--- config.mk ---
export PLATFORM = ihp-sg13g2
export DESIGN_NAME = branch_prediction
export DESIGN_NICKNAME = d
export VERILOG_FILES = /design/src/rtl/bp_pkg.sv /design/src/rtl/bp_pht.sv /design/src/rtl/branch_prediction.sv
export SDC_FILE = /design/constraint.sdc
export NUM_CORES = 1
export LEC_CHECK = 0
export BUFFER_PORTS_ARGS = -buffer_cell sg13g2_buf_2
export CAP_MARGIN = 0
export CORE_MARGIN = 30
export CORE_UTILIZATION = 25
export DETAILED_ROUTE_END_ITERATION = 16
export GPL_TIMING_DRIVEN = 0
export PLACE_DENSITY = 0.37
export SYNTH_ARGS = -nofsm -noshare
export SYNTH_HDL_FRONTEND = slang
export SYNTH_HIERARCHICAL = 1
export SYNTH_SLANG_ARGS = --single-unit
--- constraint.sdc ---
create_clock -name clk -period 3.4 [get_ports clk]
set_clock_uncertainty 0.1 [all_clocks]
set_input_delay 0.51 -clock clk [delete_from_list [all_inputs] [get_ports clk]]
set_output_delay 0.51 -clock clk [all_outputs]
set_load 0.01 [all_outputs]
--- src/rtl/bp_pkg.sv ---
// Shared types, counter encodings and the saturating-counter helper for
// the gshare branch predictor.
package bp_pkg;

  // 2-bit saturating direction counter; MSB is the predicted direction.
  typedef logic [1:0] cnt_t;

  localparam cnt_t CNT_SNT  = 2'd0;
  localparam cnt_t CNT_WNT  = 2'd1;
  localparam cnt_t CNT_WT   = 2'd2;
  localparam cnt_t CNT_ST   = 2'd3;
  localparam cnt_t CNT_INIT = CNT_WNT;

  // Move a counter one step toward the actual outcome, clamping at the ends.
  function automatic cnt_t sat_update(input cnt_t cnt, input logic taken);
    cnt_t next_cnt;
    if (taken) begin
      if (cnt == CNT_ST) begin
        next_cnt = CNT_ST;
      end else begin
        next_cnt = cnt + 2'd1;
      end
    end else begin
      if (cnt == CNT_SNT) begin
        next_cnt = CNT_SNT;
      end else begin
        next_cnt = cnt - 2'd1;
      end
    end
    return next_cnt;
  endfunction

endpackage

--- src/rtl/bp_pht.sv ---
// Pattern history table: array of 2-bit counters with one combinational
// lookup port and one update port. The update port also exposes the
// pre-update counter so the caller can judge the prediction it replaced.
module bp_pht
  import bp_pkg::*;
#(
  parameter int IDX_W = 6
) (
  input  logic             clk,
  input  logic             rst,
  input  logic [IDX_W-1:0] i_rd_idx,
  output cnt_t             o_rd_cnt,
  input  logic             i_upd_valid,
  input  logic [IDX_W-1:0] i_upd_idx,
  input  logic             i_upd_taken,
  output cnt_t             o_upd_cnt
);

  localparam int DEPTH = 1 << IDX_W;

  cnt_t r_pht [DEPTH];

  // Both reads see the pre-edge contents, so a same-cycle lookup and
  // update of one entry return the old counter.
  assign o_rd_cnt  = r_pht[i_rd_idx];
  assign o_upd_cnt = r_pht[i_upd_idx];

  // Counter storage: reset every entry to weak-not-taken, else train one entry.
  always_ff @(posedge clk) begin
    if (rst) begin
      for (int i = 0; i < DEPTH; i++) begin
        r_pht[i] <= CNT_INIT;
      end
    end else if (i_upd_valid) begin
      r_pht[i_upd_idx] <= sat_update(r_pht[i_upd_idx], i_upd_taken);
    end
  end

endmodule

--- src/rtl/branch_prediction.sv ---
// Gshare branch predictor top: hashes PC with the global history to index
// the PHT, keeps the non-speculative history and branch statistics.
// GHR_W is expected to lie in 1..IDX_W.
module branch_prediction
  import bp_pkg::*;
#(
  parameter int PC_W  = 32,
  parameter int IDX_W = 6,
  parameter int GHR_W = 6
) (
  input  logic             clk,
  input  logic             rst,
  input  logic             pred_valid,
  input  logic [PC_W-1:0]  pred_pc,
  output logic             pred_taken,
  input  logic             upd_valid,
  input  logic [PC_W-1:0]  upd_pc,
  input  logic             upd_taken,
  output logic             mispredict,
  output logic [GHR_W-1:0] ghr,
  output logic [31:0]      branch_count,
  output logic [31:0]      mispredict_count
);

  logic [GHR_W-1:0] r_ghr;
  logic [31:0]      r_branch_count;
  logic [31:0]      r_mispredict_count;
  logic             r_mispredict;

  logic [IDX_W-1:0] w_ghr_ext;
  logic [IDX_W-1:0] w_pred_idx;
  logic [IDX_W-1:0] w_upd_idx;
  logic [GHR_W-1:0] w_ghr_next;
  cnt_t             w_rd_cnt;
  cnt_t             w_upd_cnt;
  logic             w_mispredict;
  logic             w_unused_pc_bits;

  // Word-aligned PC bits XOR zero-extended history; byte offset is ignored.
  assign w_ghr_ext  = IDX_W'(r_ghr);
  assign w_pred_idx = pred_pc[IDX_W+1:2] ^ w_ghr_ext;
  assign w_upd_idx  = upd_pc[IDX_W+1:2] ^ w_ghr_ext;

  // Shift the newest outcome into the LSB; the cast drops the oldest bit
  // and stays legal even for a 1-bit history.
  assign w_ghr_next = GHR_W'({r_ghr, upd_taken});

  // Judged against the counter as it stood before this update.
  assign w_mispredict = (w_upd_cnt[1] != upd_taken);

  // PC bits outside the index field do not take part in the hash.
  assign w_unused_pc_bits = ^{pred_pc[PC_W-1:IDX_W+2], pred_pc[1:0],
                              upd_pc[PC_W-1:IDX_W+2],  upd_pc[1:0]};

  bp_pht #(
    .IDX_W (IDX_W)
  ) u_pht (
    .clk         (clk),
    .rst         (rst),
    .i_rd_idx    (w_pred_idx),
    .o_rd_cnt    (w_rd_cnt),
    .i_upd_valid (upd_valid),
    .i_upd_idx   (w_upd_idx),
    .i_upd_taken (upd_taken),
    .o_upd_cnt   (w_upd_cnt)
  );

  // Zero-latency prediction, forced low when no lookup is requested.
  always_comb begin
    pred_taken = 1'b0;
    if (pred_valid) begin
      pred_taken = w_rd_cnt[1];
    end else begin
      pred_taken = 1'b0;
    end
  end

  // History, statistics and the mispredict pulse advance only on updates.
  always_ff @(posedge clk) begin
    if (rst) begin
      r_ghr              <= '0;
      r_branch_count     <= 32'd0;
      r_mispredict_count <= 32'd0;
      r_mispredict       <= 1'b0;
    end else if (upd_valid) begin
      r_ghr          <= w_ghr_next;
      r_branch_count <= r_branch_count + 32'd1;
      if (w_mispredict) begin
        r_mispredict_count <= r_mispredict_count + 32'd1;
      end
      r_mispredict   <= w_mispredict;
    end else begin
      r_mispredict   <= 1'b0;
    end
  end

  assign ghr              = r_ghr;
  assign branch_count     = r_branch_count;
  assign mispredict_count = r_mispredict_count;
  assign mispredict       = r_mispredict;

endmodule

# Word level (Yosys, flattened, before mapping)
# Memory sizes are Yosys's and may differ from the RTL's.
# Cells that the tools add are included.
[op_classes]
addsub = 4
eq_ne = 2
muxes = 14
bitwise_logic = 3
reduce_logical = 4
[op_table]
columns = ["cell", "n"]
rows = [
  ["$add 32x1->32 const B", 2],
  ["$mux 2", 6],
  ["$xor 6x6->6", 2],
  ["$mux 1", 7],
  ["$mux 6", 1],
  ["$reduce_or 2->1", 2],
  ["$add 2x1->2 const B", 1],
  ["$eq 2x2->1 const B", 1],
  ["$logic_not 2->1", 1],
  ["$reduce_and 2->1", 1],
  ["$sub 2x1->2 const B", 1],
  ["$ne 1x1->1", 1],
  ["$not 1->1", 1],
]
[word_totals]
regBits = 71
ramBits = 128
wordCells = 32
n_memories = 1
[mem_list]
columns = ["memory", "depth", "word_bits", "rd", "rd_ports_with_merged_regs", "write_ports", "line", "rtl"]
rows = [
  ["u_pht.r_pht", 64, 2, 2, 0, 64, "bp_pht.sv:21", "cnt_t r_pht [DEPTH];"],
]

# Logic depth before layout (Yosys ltp)
# Gate-level depths: netlist (run 1).
# An unclocked memory read counts as a cell.
[logic_depth]
ltp_word = 8
ltp_mapped = 17
depth_no_buf = 12

# Hierarchy
# The synthesis (run 1) kept the hierarchy.
[by_module_without_submodules]
columns = ["mod", "n_inst", "cells_per_inst", "area_per_inst_um2", "seq_area_each_um2"]
rows = [
  ["bp_pht", 1, 806, 15205.7, 6270.6],
  ["branch_prediction", 1, 365, 6501.0, 3478.2],
]

# Worst setup path before layout (run 1)
# Ideal clock, no wire load.
[synth_timing]
path_type = "input to register"
from = "in upd_pc[2]"
to = "reg r_mispredict_count[31] (netlist: mispredict_count[31])"
t_arrival_ns = 2.599
required_time_ns = 3.178
slack_ns = 0.579
stages = 16
n_path_buf = 4
cell_sequence = "xor2_1 buf_8 buf_16 mux2_1 mux4_1 o21ai_1 nand3_1 nor3_2 inv_2 buf_1 xor2_1 nand3_1 or4_1 buf_2 nor3_1 mux2_1"
[synth_between]
elab_chain_cells = 4
[synth_lines]
columns = ["item", "line", "rtl"]
rows = [
  ["from (decl)", "branch_prediction.sv:17", "input logic [PC_W-1:0] upd_pc,"],
  ["$xor 6x6->6", "branch_prediction.sv:42", "assign w_upd_idx = upd_pc[IDX_W+1:2] ^ w_ghr_ext;"],
  ["$mem_v2 64x2", "-", ""],
  ["via w_upd_cnt[1]", "branch_prediction.sv:35", "cnt_t w_upd_cnt;"],
  ["$ne 1x1->1", "branch_prediction.sv:49", "assign w_mispredict = (w_upd_cnt[1] != upd_taken);"],
  ["$reduce_and 2->1 (no source line)", "-", ""],
  ["to (signal assigned)", "branch_prediction.sv:89", "r_mispredict_count <= r_mispredict_count + 32'd1;"],
  ["to (decl)", "branch_prediction.sv:27", "logic [31:0] r_mispredict_count;"],
]
# The timed path passes the listed nets, and every way through them passes these cells.
# A chain may end at the register's enable or synchronous reset.

# Final worst setup path (run 1)
[layout_timing]
from = "in upd_pc[3]"
to = "reg r_mispredict_count[31] (netlist: mispredict_count[31])"
[layout_between]
elab_chain_cells = 4
[layout_lines]
columns = ["item", "line", "rtl"]
rows = [
  ["$xor 6x6->6", "branch_prediction.sv:42", ""],
  ["via w_upd_idx[1]", "branch_prediction.sv:32", "logic [IDX_W-1:0] w_upd_idx;"],
  ["$mem_v2 64x2", "-", ""],
  ["via w_upd_cnt[1]", "branch_prediction.sv:35", ""],
  ["$ne 1x1->1", "branch_prediction.sv:49", ""],
  ["$reduce_and 2->1 (no source line)", "-", ""],
]
# The timed path passes the listed nets, and every way through them passes these cells.

==> flow_summary_export.csv, run 1 <==
group,metric,value,unit
status,status,"complete, but fails checks",
status,violations,"fanout limit",
critical_path,path_max_fanout,8,
route,drt_iter0_markers,372,
die,initial_core_util,25.2,%
die,core.rowCount,76,
sta,finalHoldViolCount,0,
yosys,syn_area,0.0209,mm²
critical_path,path_class,"in2reg",
power,power_density,252,mW/mm²
route,dr_wl_metal3,27700,µm
critical_path,startpoint_type,"primary input",
global_route,grt-ovfl-total,0,
global_route,grt_antenna_before_repair,0,
die,die_w,349,µm
cells_and_area,final_cell_mix,"tiehi, dfrbpq_1, nor2_1, buf_2, buf_1",
sta,drv_fanout,1,
clock_tree,cts_htree_levels,5,
critical_path,cp_slowest_stage_delay,0.22,ns
route,vias,9277,
clock_tree,numCtsBuffers,49,
hold_path,hp-class,"reg2reg",
sta,finalSetupViolCount,0,
cells_and_area,areaGrowthSynthToFinish,25.3,%
place,detailedPlace.worstSlack,-1.28,ns
route,detail-route-antenna-nets,0,
job,maxCapViolations,0,
route,wl_metal4,836,µm
cells_and_area,antenna_cells,0,
die,ios,141,
critical_path,cp.arrival,3.28,ns
yosys,ys_warn_count,4,
power,total_power,6.59,mW
global_route,grt_pass1_vias,9896,
clock_tree,clockRootBuffer,"buf_16",
die,tap_cells,0,
sta,rsz0062_at_grt,"false",
route,wirelength_metal2,29400,µm
cells_and_area,n_fill_cell,5532,
sta,slew_violations,0,
clock_tree,clkTransAtPathRegs,0.02,ns
route,wl_per_cell,37.0,µm
critical_path,crit_required,3.48,ns
global_route,grt_first_pass_wirelength,81900,µm
critical_path,endpoint_kind,"flop",
die,dieArea,0.122,mm²
sta,relSlewSlack,51.2,%
global_route,grt_max_degree,17,
cells_and_area,layout_commonest_cell,"tiehi",
route,detail_route.vias_per_cell,5.93,
yosys,synth.avg_cell_area,18.3,µm²
die,core,0.0829,mm²
sta,fin_crit,3.19,ns
global_route,grtUsageTotal,6.21,%
route,route.detailed.drc,0,
cells_and_area,final_net_count,1629,
cells_and_area,layout-drive-gt1-share,13.9,%
power,p_leak,3670,nW
route,drt_first_pass_iters,4,
power,irDropWorstVdd,0.00819,V
clock_tree,cts_tree,"done",
clock_tree,clock_sinks,199,
sta,fin_ws,0.205,ns
yosys,syn_inst,1137,
route,top_layer_used,"Metal4",
sta,min_period_over_period,94.0,%
route,wl,57900,µm
critical_path,critPathSlowestCell,"or4_1",
place,gp_congestion,0.494,
clock_tree,hold_buffers,0,
place,io_buffers,88,
sta,fmax,0.313,GHz
clock_tree,cts_max_path_buffers,3,
sta,worstMarginPinSlew,1.22,ns
place,dp_hpwl,44800,µm
critical_path,cpMostUsedCell,"buf_8",
die,fp.dieH,349,µm
critical_path,crit_chain,"buf_2, xor2_1, buf_8, buf_8, buf_8, buf_8, buf_8, buf_4, mux4_1, o21ai_1, nand3_1, nor3_2, inv_2, buf_1, buf_4, xor2_1, nand3_1, or4_1, buf_2, buf_2, nor3_2, mux2_1",
clock_tree,clk_latency,0.30,ns
where the power goes:
part | internal, mW | switching [mW] | total [mW]
logic | 0.231 | 0.280 | 0.511
clock network | 2.10 | 0.888 | 2.99
registers | 3.08 | 0.00788 | 3.09
total | 5.41 | 1.18 | 6.59
registers in the layout (all words and copies together) (netlist names):
signal	flops
branch_count	32
ghr	6
mispredict	1
mispredict_count	32
u_pht/r_pht	128
layer usage:
layer | up-vias | global-route usage, %
Metal3 | 107 | 10.9
Metal2 | 4296 | 14.1
Metal4 | 0 | 0.125
Metal1 | 4874 | -
Metal5 | - | 0
critical path: cells and delay by family:
| kind | cells | cell delay (ns) |
|---|---|---|
| simple gates | 5 | 0.74 |
| xor+xnor | 2 | 0.26 |
| mux | 2 | 0.32 |
| compound gates | 1 | 0.19 |
| buf+inv | 12 | 1.25 |
metrics by stage:
step                      cells  utilization, %  hold slack [ns]  instance area (µm²)  TNS [ns]
after floorplan            1334               -            0.214                22300         0
after global placement     1422            27.9            0.202                23100    -0.642
after detailed placement   1503            28.6            0.223                23700   -100.37
after CTS                  1561            31.4            0.229                26000         0
after global routing       1565            31.5            0.249                26100         0
final                      1565            31.5            0.221                26100         0
cell type report:
| type | instances | area, µm² | share of cell area [%] |
|---|---|---|---|
| buffer | 98 | 1200 | 4.61 |
| clock buffer | 49 | 2220 | 8.50 |
| clock inverter | 7 | 38.1 | 0.146 |
| inverter | 12 | 70.8 | 0.271 |
| multi-input combinational | 826 | 9850 | 37.7 |
| sequential | 199 | 9750 | 37.3 |
| tie | 199 | 1440 | 5.53 |
| timing repair buffer | 175 | 1550 | 5.94 |
path summary, 6_finish.rpt:
kind | cells after the start | end | slack, ns | from
worst max-delay path | 22 | mispredict_count[31] | 0.21 | upd_pc[3]
worst min-delay path | 2 | branch_count[31] | 0.22 | branch_count[31]
worst max register to register | 19 | mispredict_count[31] | 0.25 | ghr[2]
worst min register to register | 2 | branch_count[31] | 0.22 | branch_count[31]
what timing repair did:
item / 4_1_cts / 5_1_grt
endpoints found under the setup margin: 141 / 91
pin swaps: 4 / 9
gates resized for setup: 22 / 15
setup buffers: 2 / 4
(Power assumes the default switching activity.)
==> run 2, diff against run 1 <==
==> constraint.sdc (replaced) <==
create_clock -name clk -period 3.13 [get_ports clk]
set_clock_uncertainty 0.1 [all_clocks]
set_input_delay 0.4695 -clock clk [delete_from_list [all_inputs] [get_ports clk]]
set_output_delay 0.4695 -clock clk [all_outputs]
set_load 0.01 [all_outputs]
==> flow_summary_export.csv, run 2 (synthesis results as in run 1) <==
group,metric,value,unit
cells_and_area,seq_area,0.00976,mm²
die,initial_core_util,25.2,%
route,drt_first_pass_iters,4,
sta,fmax,0.333,GHz
sta,slew_violations,0,
place,gp_congestion,0.494,
power,power.internal,5.89,mW
place,dp_hpwl,44800,µm
die,core,0.0829,mm²
sta,tns,0,ns
cells_and_area,final_cell_mix,"tiehi, dfrbpq_1, nor2_1, buf_1, buf_2",
power,p_sw,1.28,mW
sta,min_period_over_period,95.8,%
cells_and_area,largest-register,"u_pht/r_pht",
place,dpl_cell_area,0.0237,mm²
global_route,grtUsageTotal,6.21,%
clock_tree,cts_htree_levels,5,
die,ios,141,
die,core.rowCount,76,
critical_path,path_class,"in2reg",
die,fp.dieH,349,µm
power,power_density,272,mW/mm²
cells_and_area,layout-drive-gt1-share,14.7,%
cells_and_area,final_net_count,1642,
sta,finalHoldViolCount,0,
cells_and_area,multi_input_area,0.00987,mm²
sta,relSlewSlack,65.8,%
route,route.detailed.drc,0,
route,wirelength_metal2,28800,µm
route,wl,58000,µm
hold_path,hp-class,"reg2reg",
clock_tree,clock_sinks,199,
clock_tree,clockRootBuffer,"buf_16",
global_route,grt_pass1_vias,9904,
power,p_clk_share,45.2,%
global_route,grt_max_degree,17,
critical_path,endpoint_kind,"flop",
clock_tree,clkTransAtPathRegs,0.02,ns
status,status,"complete, but fails checks",
route,wl_metal4,1480,µm
route,dr_wl_metal3,27700,µm
route,vias,9306,
cells_and_area,n_fill_cell,5518,
critical_path,startpoint_type,"primary input",
route,detail_route.vias_per_cell,5.90,
job,maxCapViolations,0,
cells_and_area,areaGrowthSynthToFinish,26.7,%
power,netSwitchingFraction,17.9,%
sta,finalSetupViolCount,0,
critical_path,cp.arrival,3.07,ns
cells_and_area,largest_reg_flops,128,
die,dieArea,0.122,mm²
clock_tree,numCtsBuffers,49,
global_route,grt_antenna_before_repair,0,
clock_tree,cts_max_path_buffers,3,
die,die_w,349,µm
cells_and_area,antenna_cells,0,
route,wl_per_cell,36.8,µm
clock_tree,cts_tree,"done",
power,p_comb_share,8.0,%
critical_path,path_max_fanout,8,
power,irDropWorstVdd,0.00884,V
power,p_leak,3660,nW
cells_and_area,layout_commonest_cell,"tiehi",
sta,drv_fanout,1,
power,p_seq_share,46.8,%
clock_tree,clk_latency,0.30,ns
cells_and_area,final_area,0.0264,mm²
critical_path,crit_required,3.20,ns
route,detail-route-antenna-nets,0,
place,io_buffers,88,
global_route,grt-ovfl-total,0,
status,violations,"fanout limit",
global_route,grt_first_pass_wirelength,81900,µm
sta,fin_crit,3.00,ns
route,drt_iter0_markers,356,
sta,worstMarginPinSlew,0.857,ns
die,tap_cells,0,
-- run 2: cell count changes in the layout (fill, tap and decap cells not counted), sizes merged --
cell,change
buf,+13
-- run 2: area by class of cell --
cell class              instances  share of cell area (%)
clock inverters                 7                   0.144
tie cells                     199                    5.46
clock buffers                  49                    8.41
repair buffers                190                    6.83
inverters                      12                   0.268
multi-input cells             826                    37.3
flip-flops and latches        199                    36.9
plain buffers                  96                    4.65
-- run 2: worst paths after layout --
check,from,cells after the start,slack [ns],end
min reg2reg,branch_count[31],2,0.22,branch_count[31]
max,upd_pc[3],22,0.13,mispredict_count[29]
min,branch_count[31],2,0.22,branch_count[31]
max reg2reg,ghr[1],21,0.19,mispredict_count[29]
-- run 2: timing repair --
action / CTS / global route
endpoints found under the setup margin: 156 / 116
cloned: 0 / 0
endpoints found under the hold margin: 0 / 0
pin swaps: 10 / 13
hold buffers: 0 / 0
setup buffers: 2 / 19
gates resized for setup: 39 / 24
-- run 2: worst max-delay path, cell delays in order --
cell,delay [ns]
buf_2,0.07
xor2_1,0.14
buf_8,0.11
buf_8,0.10
buf_16,0.09
buf_8,0.09
buf_4,0.12
buf_8,0.09
mux4_1,0.13
o21ai_1,0.20
nand3_1,0.14
nor3_2,0.14
inv_2,0.06
buf_4,0.09
buf_8,0.09
xor2_1,0.11
nand3_1,0.13
or4_1,0.29
buf_8,0.11
buf_2,0.09
or3_1,0.13
a21oi_1,0.07
-- run 2: power by group through the flow --
stage | logic (mW) | clock network (mW) | registers, mW
floorplan | 0.354 | 0 | 3.38
global placement | 0.505 | 0 | 3.38
CTS | 0.560 | 3.30 | 3.36
finish | 0.575 | 3.25 | 3.36
detailed placement | 0.548 | 0 | 3.38
global route | 0.622 | 3.42 | 3.36
-- run 2: metrics by stage --
stage	util [%]	instances	power [mW]	worst slack (ns)	hold WS, ns
after floorplan	-	1334	3.73	0.350	0.214
after global placement	27.9	1422	3.89	-0.404	0.202
after detailed placement	28.6	1503	3.93	-1.51	0.223
after CTS	31.5	1560	7.22	0.0168	0.229
after global routing	31.9	1578	7.40	-0.00164	0.253
final	31.9	1578	7.18	0.130	0.221
-- run 2: routing by layer --
metal	global-route usage (%)	up-vias	share of wire, %
Metal1	-	4895	-
Metal2	14.1	4285	50
Metal3	10.9	126	48
Metal4	0.125	0	2.6
Metal5	0	-	0
==> run 3, diff against run 2 <==
--- a/config.mk
+++ b/config.mk
@@ -5,6 +5,7 @@
 export SDC_FILE = /design/constraint.sdc
 export NUM_CORES = 1
 export LEC_CHECK = 0
+export ABC_AREA = 1
 export BUFFER_PORTS_ARGS = -buffer_cell sg13g2_buf_2
 export CAP_MARGIN = 0
 export CORE_MARGIN = 30
@@ -12,6 +13,7 @@
 export DETAILED_ROUTE_END_ITERATION = 16
 export GPL_TIMING_DRIVEN = 0
 export PLACE_DENSITY = 0.37
+export SKIP_CTS_REPAIR_TIMING = 1
 export SYNTH_ARGS = -nofsm -noshare
 export SYNTH_HDL_FRONTEND = slang
 export SYNTH_HIERARCHICAL = 1
==> flow_summary_export.csv, run 3 <==
group,metric,value,unit
status,status,"complete, but fails checks",
status,violations,"fanout limit, setup timing",
power,power.internal,6.06,mW
sta,finalSetupViolCount,12,
die,initial_core_util,25.1,%
yosys,ys_warn_count,4,
yosys,synth.avg_cell_area,15.2,µm²
power,p_leak,3720,nW
global_route,grt_antenna_before_repair,1,
yosys,syn_inst,1403,
power,p_clk_share,42.3,%
place,io_buffers,88,
critical_path,startpoint_type,"primary input",
clock_tree,cts_max_path_buffers,3,
route,vias,10787,
cells_and_area,final_net_count,1966,
cells_and_area,areaGrowthSynthToFinish,29.8,%
cells_and_area,final-instance-count-excl-fill,1902,
critical_path,reg2regPathDepth,22,
clock_tree,clk_latency,0.32,ns
power,p_sw,1.61,mW
clock_tree,numCtsBuffers,49,
route,detail_route.vias_per_cell,5.67,
die,dieArea,0.124,mm²
critical_path,crit_buf_inv,9,
sta,rsz0062_at_grt,"true",
critical_path,reg2reg_to,"mispredict_count[25]",
critical_path,cp.arrival,3.58,ns
global_route,grt-ovfl-total,0,
sta,drv_fanout,1,
global_route,grt_pass1_vias,10866,
die,die_w,352,µm
die,fp.dieH,352,µm
place,gp_congestion,0.516,
critical_path,crit_required,3.22,ns
critical_path,critPathSlowestCell,"nand4_1",
sta,fin_ws,-0.364,ns
route,route.detailed.drc,0,
cells_and_area,largest_reg_flops,128,
critical_path,reg2reg_slack,-0.33,ns
power,power_density,277,mW/mm²
power,p_seq_share,43.9,%
sta,worstMarginPinSlew,0.471,ns
critical_path,cp_slowest_stage_delay,0.27,ns
die,core.rowCount,77,
die,tap_cells,0,
route,drt_iter0_markers,530,
global_route,grtUsageTotal,6.93,%
global_route,grt_first_pass_wirelength,91000,µm
sta,fmax,0.286,GHz
power,p_comb_share,13.8,%
route,wirelength_metal2,32200,µm
critical_path,timing.rr.start,"ghr[5]",
yosys,syn_area,0.0213,mm²
sta,slew_violations,0,
route,dr_wl_metal3,31800,µm
sta,min_period_over_period,112,%
hold_path,min_delay_path_depth,1,
place,dp_hpwl,50600,µm
critical_path,endpoint_kind,"flop",
route,drt_first_pass_iters,5,
place,place_inst,1750,
route,wl,65600,µm
route,wl_per_cell,34.5,µm
critical_path,cpLargestDelayFamily,"simple AND/OR/NAND/NOR gates",
die,ios,141,
cells_and_area,antenna_cells,0,
clock_tree,cts_htree_levels,5,
cells_and_area,largest-register,"u_pht/r_pht",
sta,relSlewSlack,81.2,%
clock_tree,clkTransAtPathRegs,0.02,ns
route,detail-route-antenna-nets,0,
cells_and_area,layout_commonest_cell,"tiehi",
hold_path,hp-class,"reg2reg",
power,irDropWorstVdd,0.00523,V
power,total_power,7.68,mW
cells_and_area,final_cell_mix,"tiehi, dfrbpq_1, buf_1, nor2_1, nand2_1",
critical_path,path_class,"in2reg",
job,maxCapViolations,0,
cells_and_area,layout-drive-gt1-share,22.7,%
sta,finalHoldViolCount,0,
power,netSwitchingFraction,21.0,%
place,detailedPlace.worstSlack,-1.59,ns
clock_tree,clock_sinks,199,
critical_path,path_max_fanout,7,
global_route,grt_max_degree,17,
clock_tree,cts_tree,"done",
die,core,0.0848,mm²
sta,fin_crit,3.49,ns
clock_tree,clockRootBuffer,"buf_16",
hold_path,min_to,"mispredict_count[31]",
route,wl_metal4,1500,µm
hold_path,worst_hold_startpoint,"mispredict_count[31]",
cells_and_area,n_fill_cell,5659,
-- run 3: final cells by class --
type | instances | area, µm² | share of cell area, %
Multi-Input combinational cell | 997 | 9610 | 34.7
Buffer | 79 | 1480 | 5.33
Clock buffer | 49 | 2220 | 8.03
Timing Repair Buffer | 247 | 2400 | 8.68
Inverter | 125 | 740 | 2.67
Clock inverter | 7 | 38.1 | 0.138
Tie cell | 199 | 1440 | 5.22
Sequential cell | 199 | 9760 | 35.2
-- run 3: worst max path at each step --
stage	from	endpoint	slack, ns	depth (start not counted)
finish	upd_pc[2]	mispredict_count[25]	-0.36	28
global route	ghr[5]	mispredict_count[25]	-0.60	22
CTS	ghr[0]	mispredict_count[25]	-1.31	25
detailed placement	upd_pc[2]	mispredict_count[25]	-1.59	26
global placement	upd_pc[4]	mispredict_count[25]	-1.08	24
floorplan	upd_pc[3]	mispredict_count[25]	0.11	24
-- run 3: through the flow --
stage	hold WS, ns	area (µm²)	util (%)	TNS [ns]
after floorplan	0.192	22800	-	0
after global placement	0.177	23600	27.8	-16.58
after detailed placement	0.185	24000	28.3	-131.13
after CTS	0.192	26300	31.0	-89.30
after global routing	0.202	27700	32.6	-5.91
final	0.189	27700	32.6	-2.55
-- run 3: worst reg2reg max path, delay by kind of cell (launching register included) --
family | cells | stage delay [ns]
AND/OR/NAND/NOR | 14 | 1.93
buffers and inverters | 5 | 0.63
flip-flops | 1 | 0.28
XOR/XNOR | 2 | 0.29
AO/OA/AOI/OAI | 1 | 0.11
-- run 3: power groups by stage --
stage	sequential (mW)	clock, mW	combinational (mW)
floorplan	3.39	0	0.596
global placement	3.40	0	0.899
detailed placement	3.40	0	0.973
CTS	3.37	3.31	0.975
global route	3.37	3.42	1.14
finish	3.37	3.25	1.06
-- run 3: routing by layer --
metal / share of wire (%) / global-route usage (%) / vias up
Metal5: 0.11 / 0 / -
Metal4: 2.3 / 0.0137 / 9
Metal3: 49 / 12.4 / 190
Metal2: 49 / 15.5 / 4967
Metal1: - / - / 5621
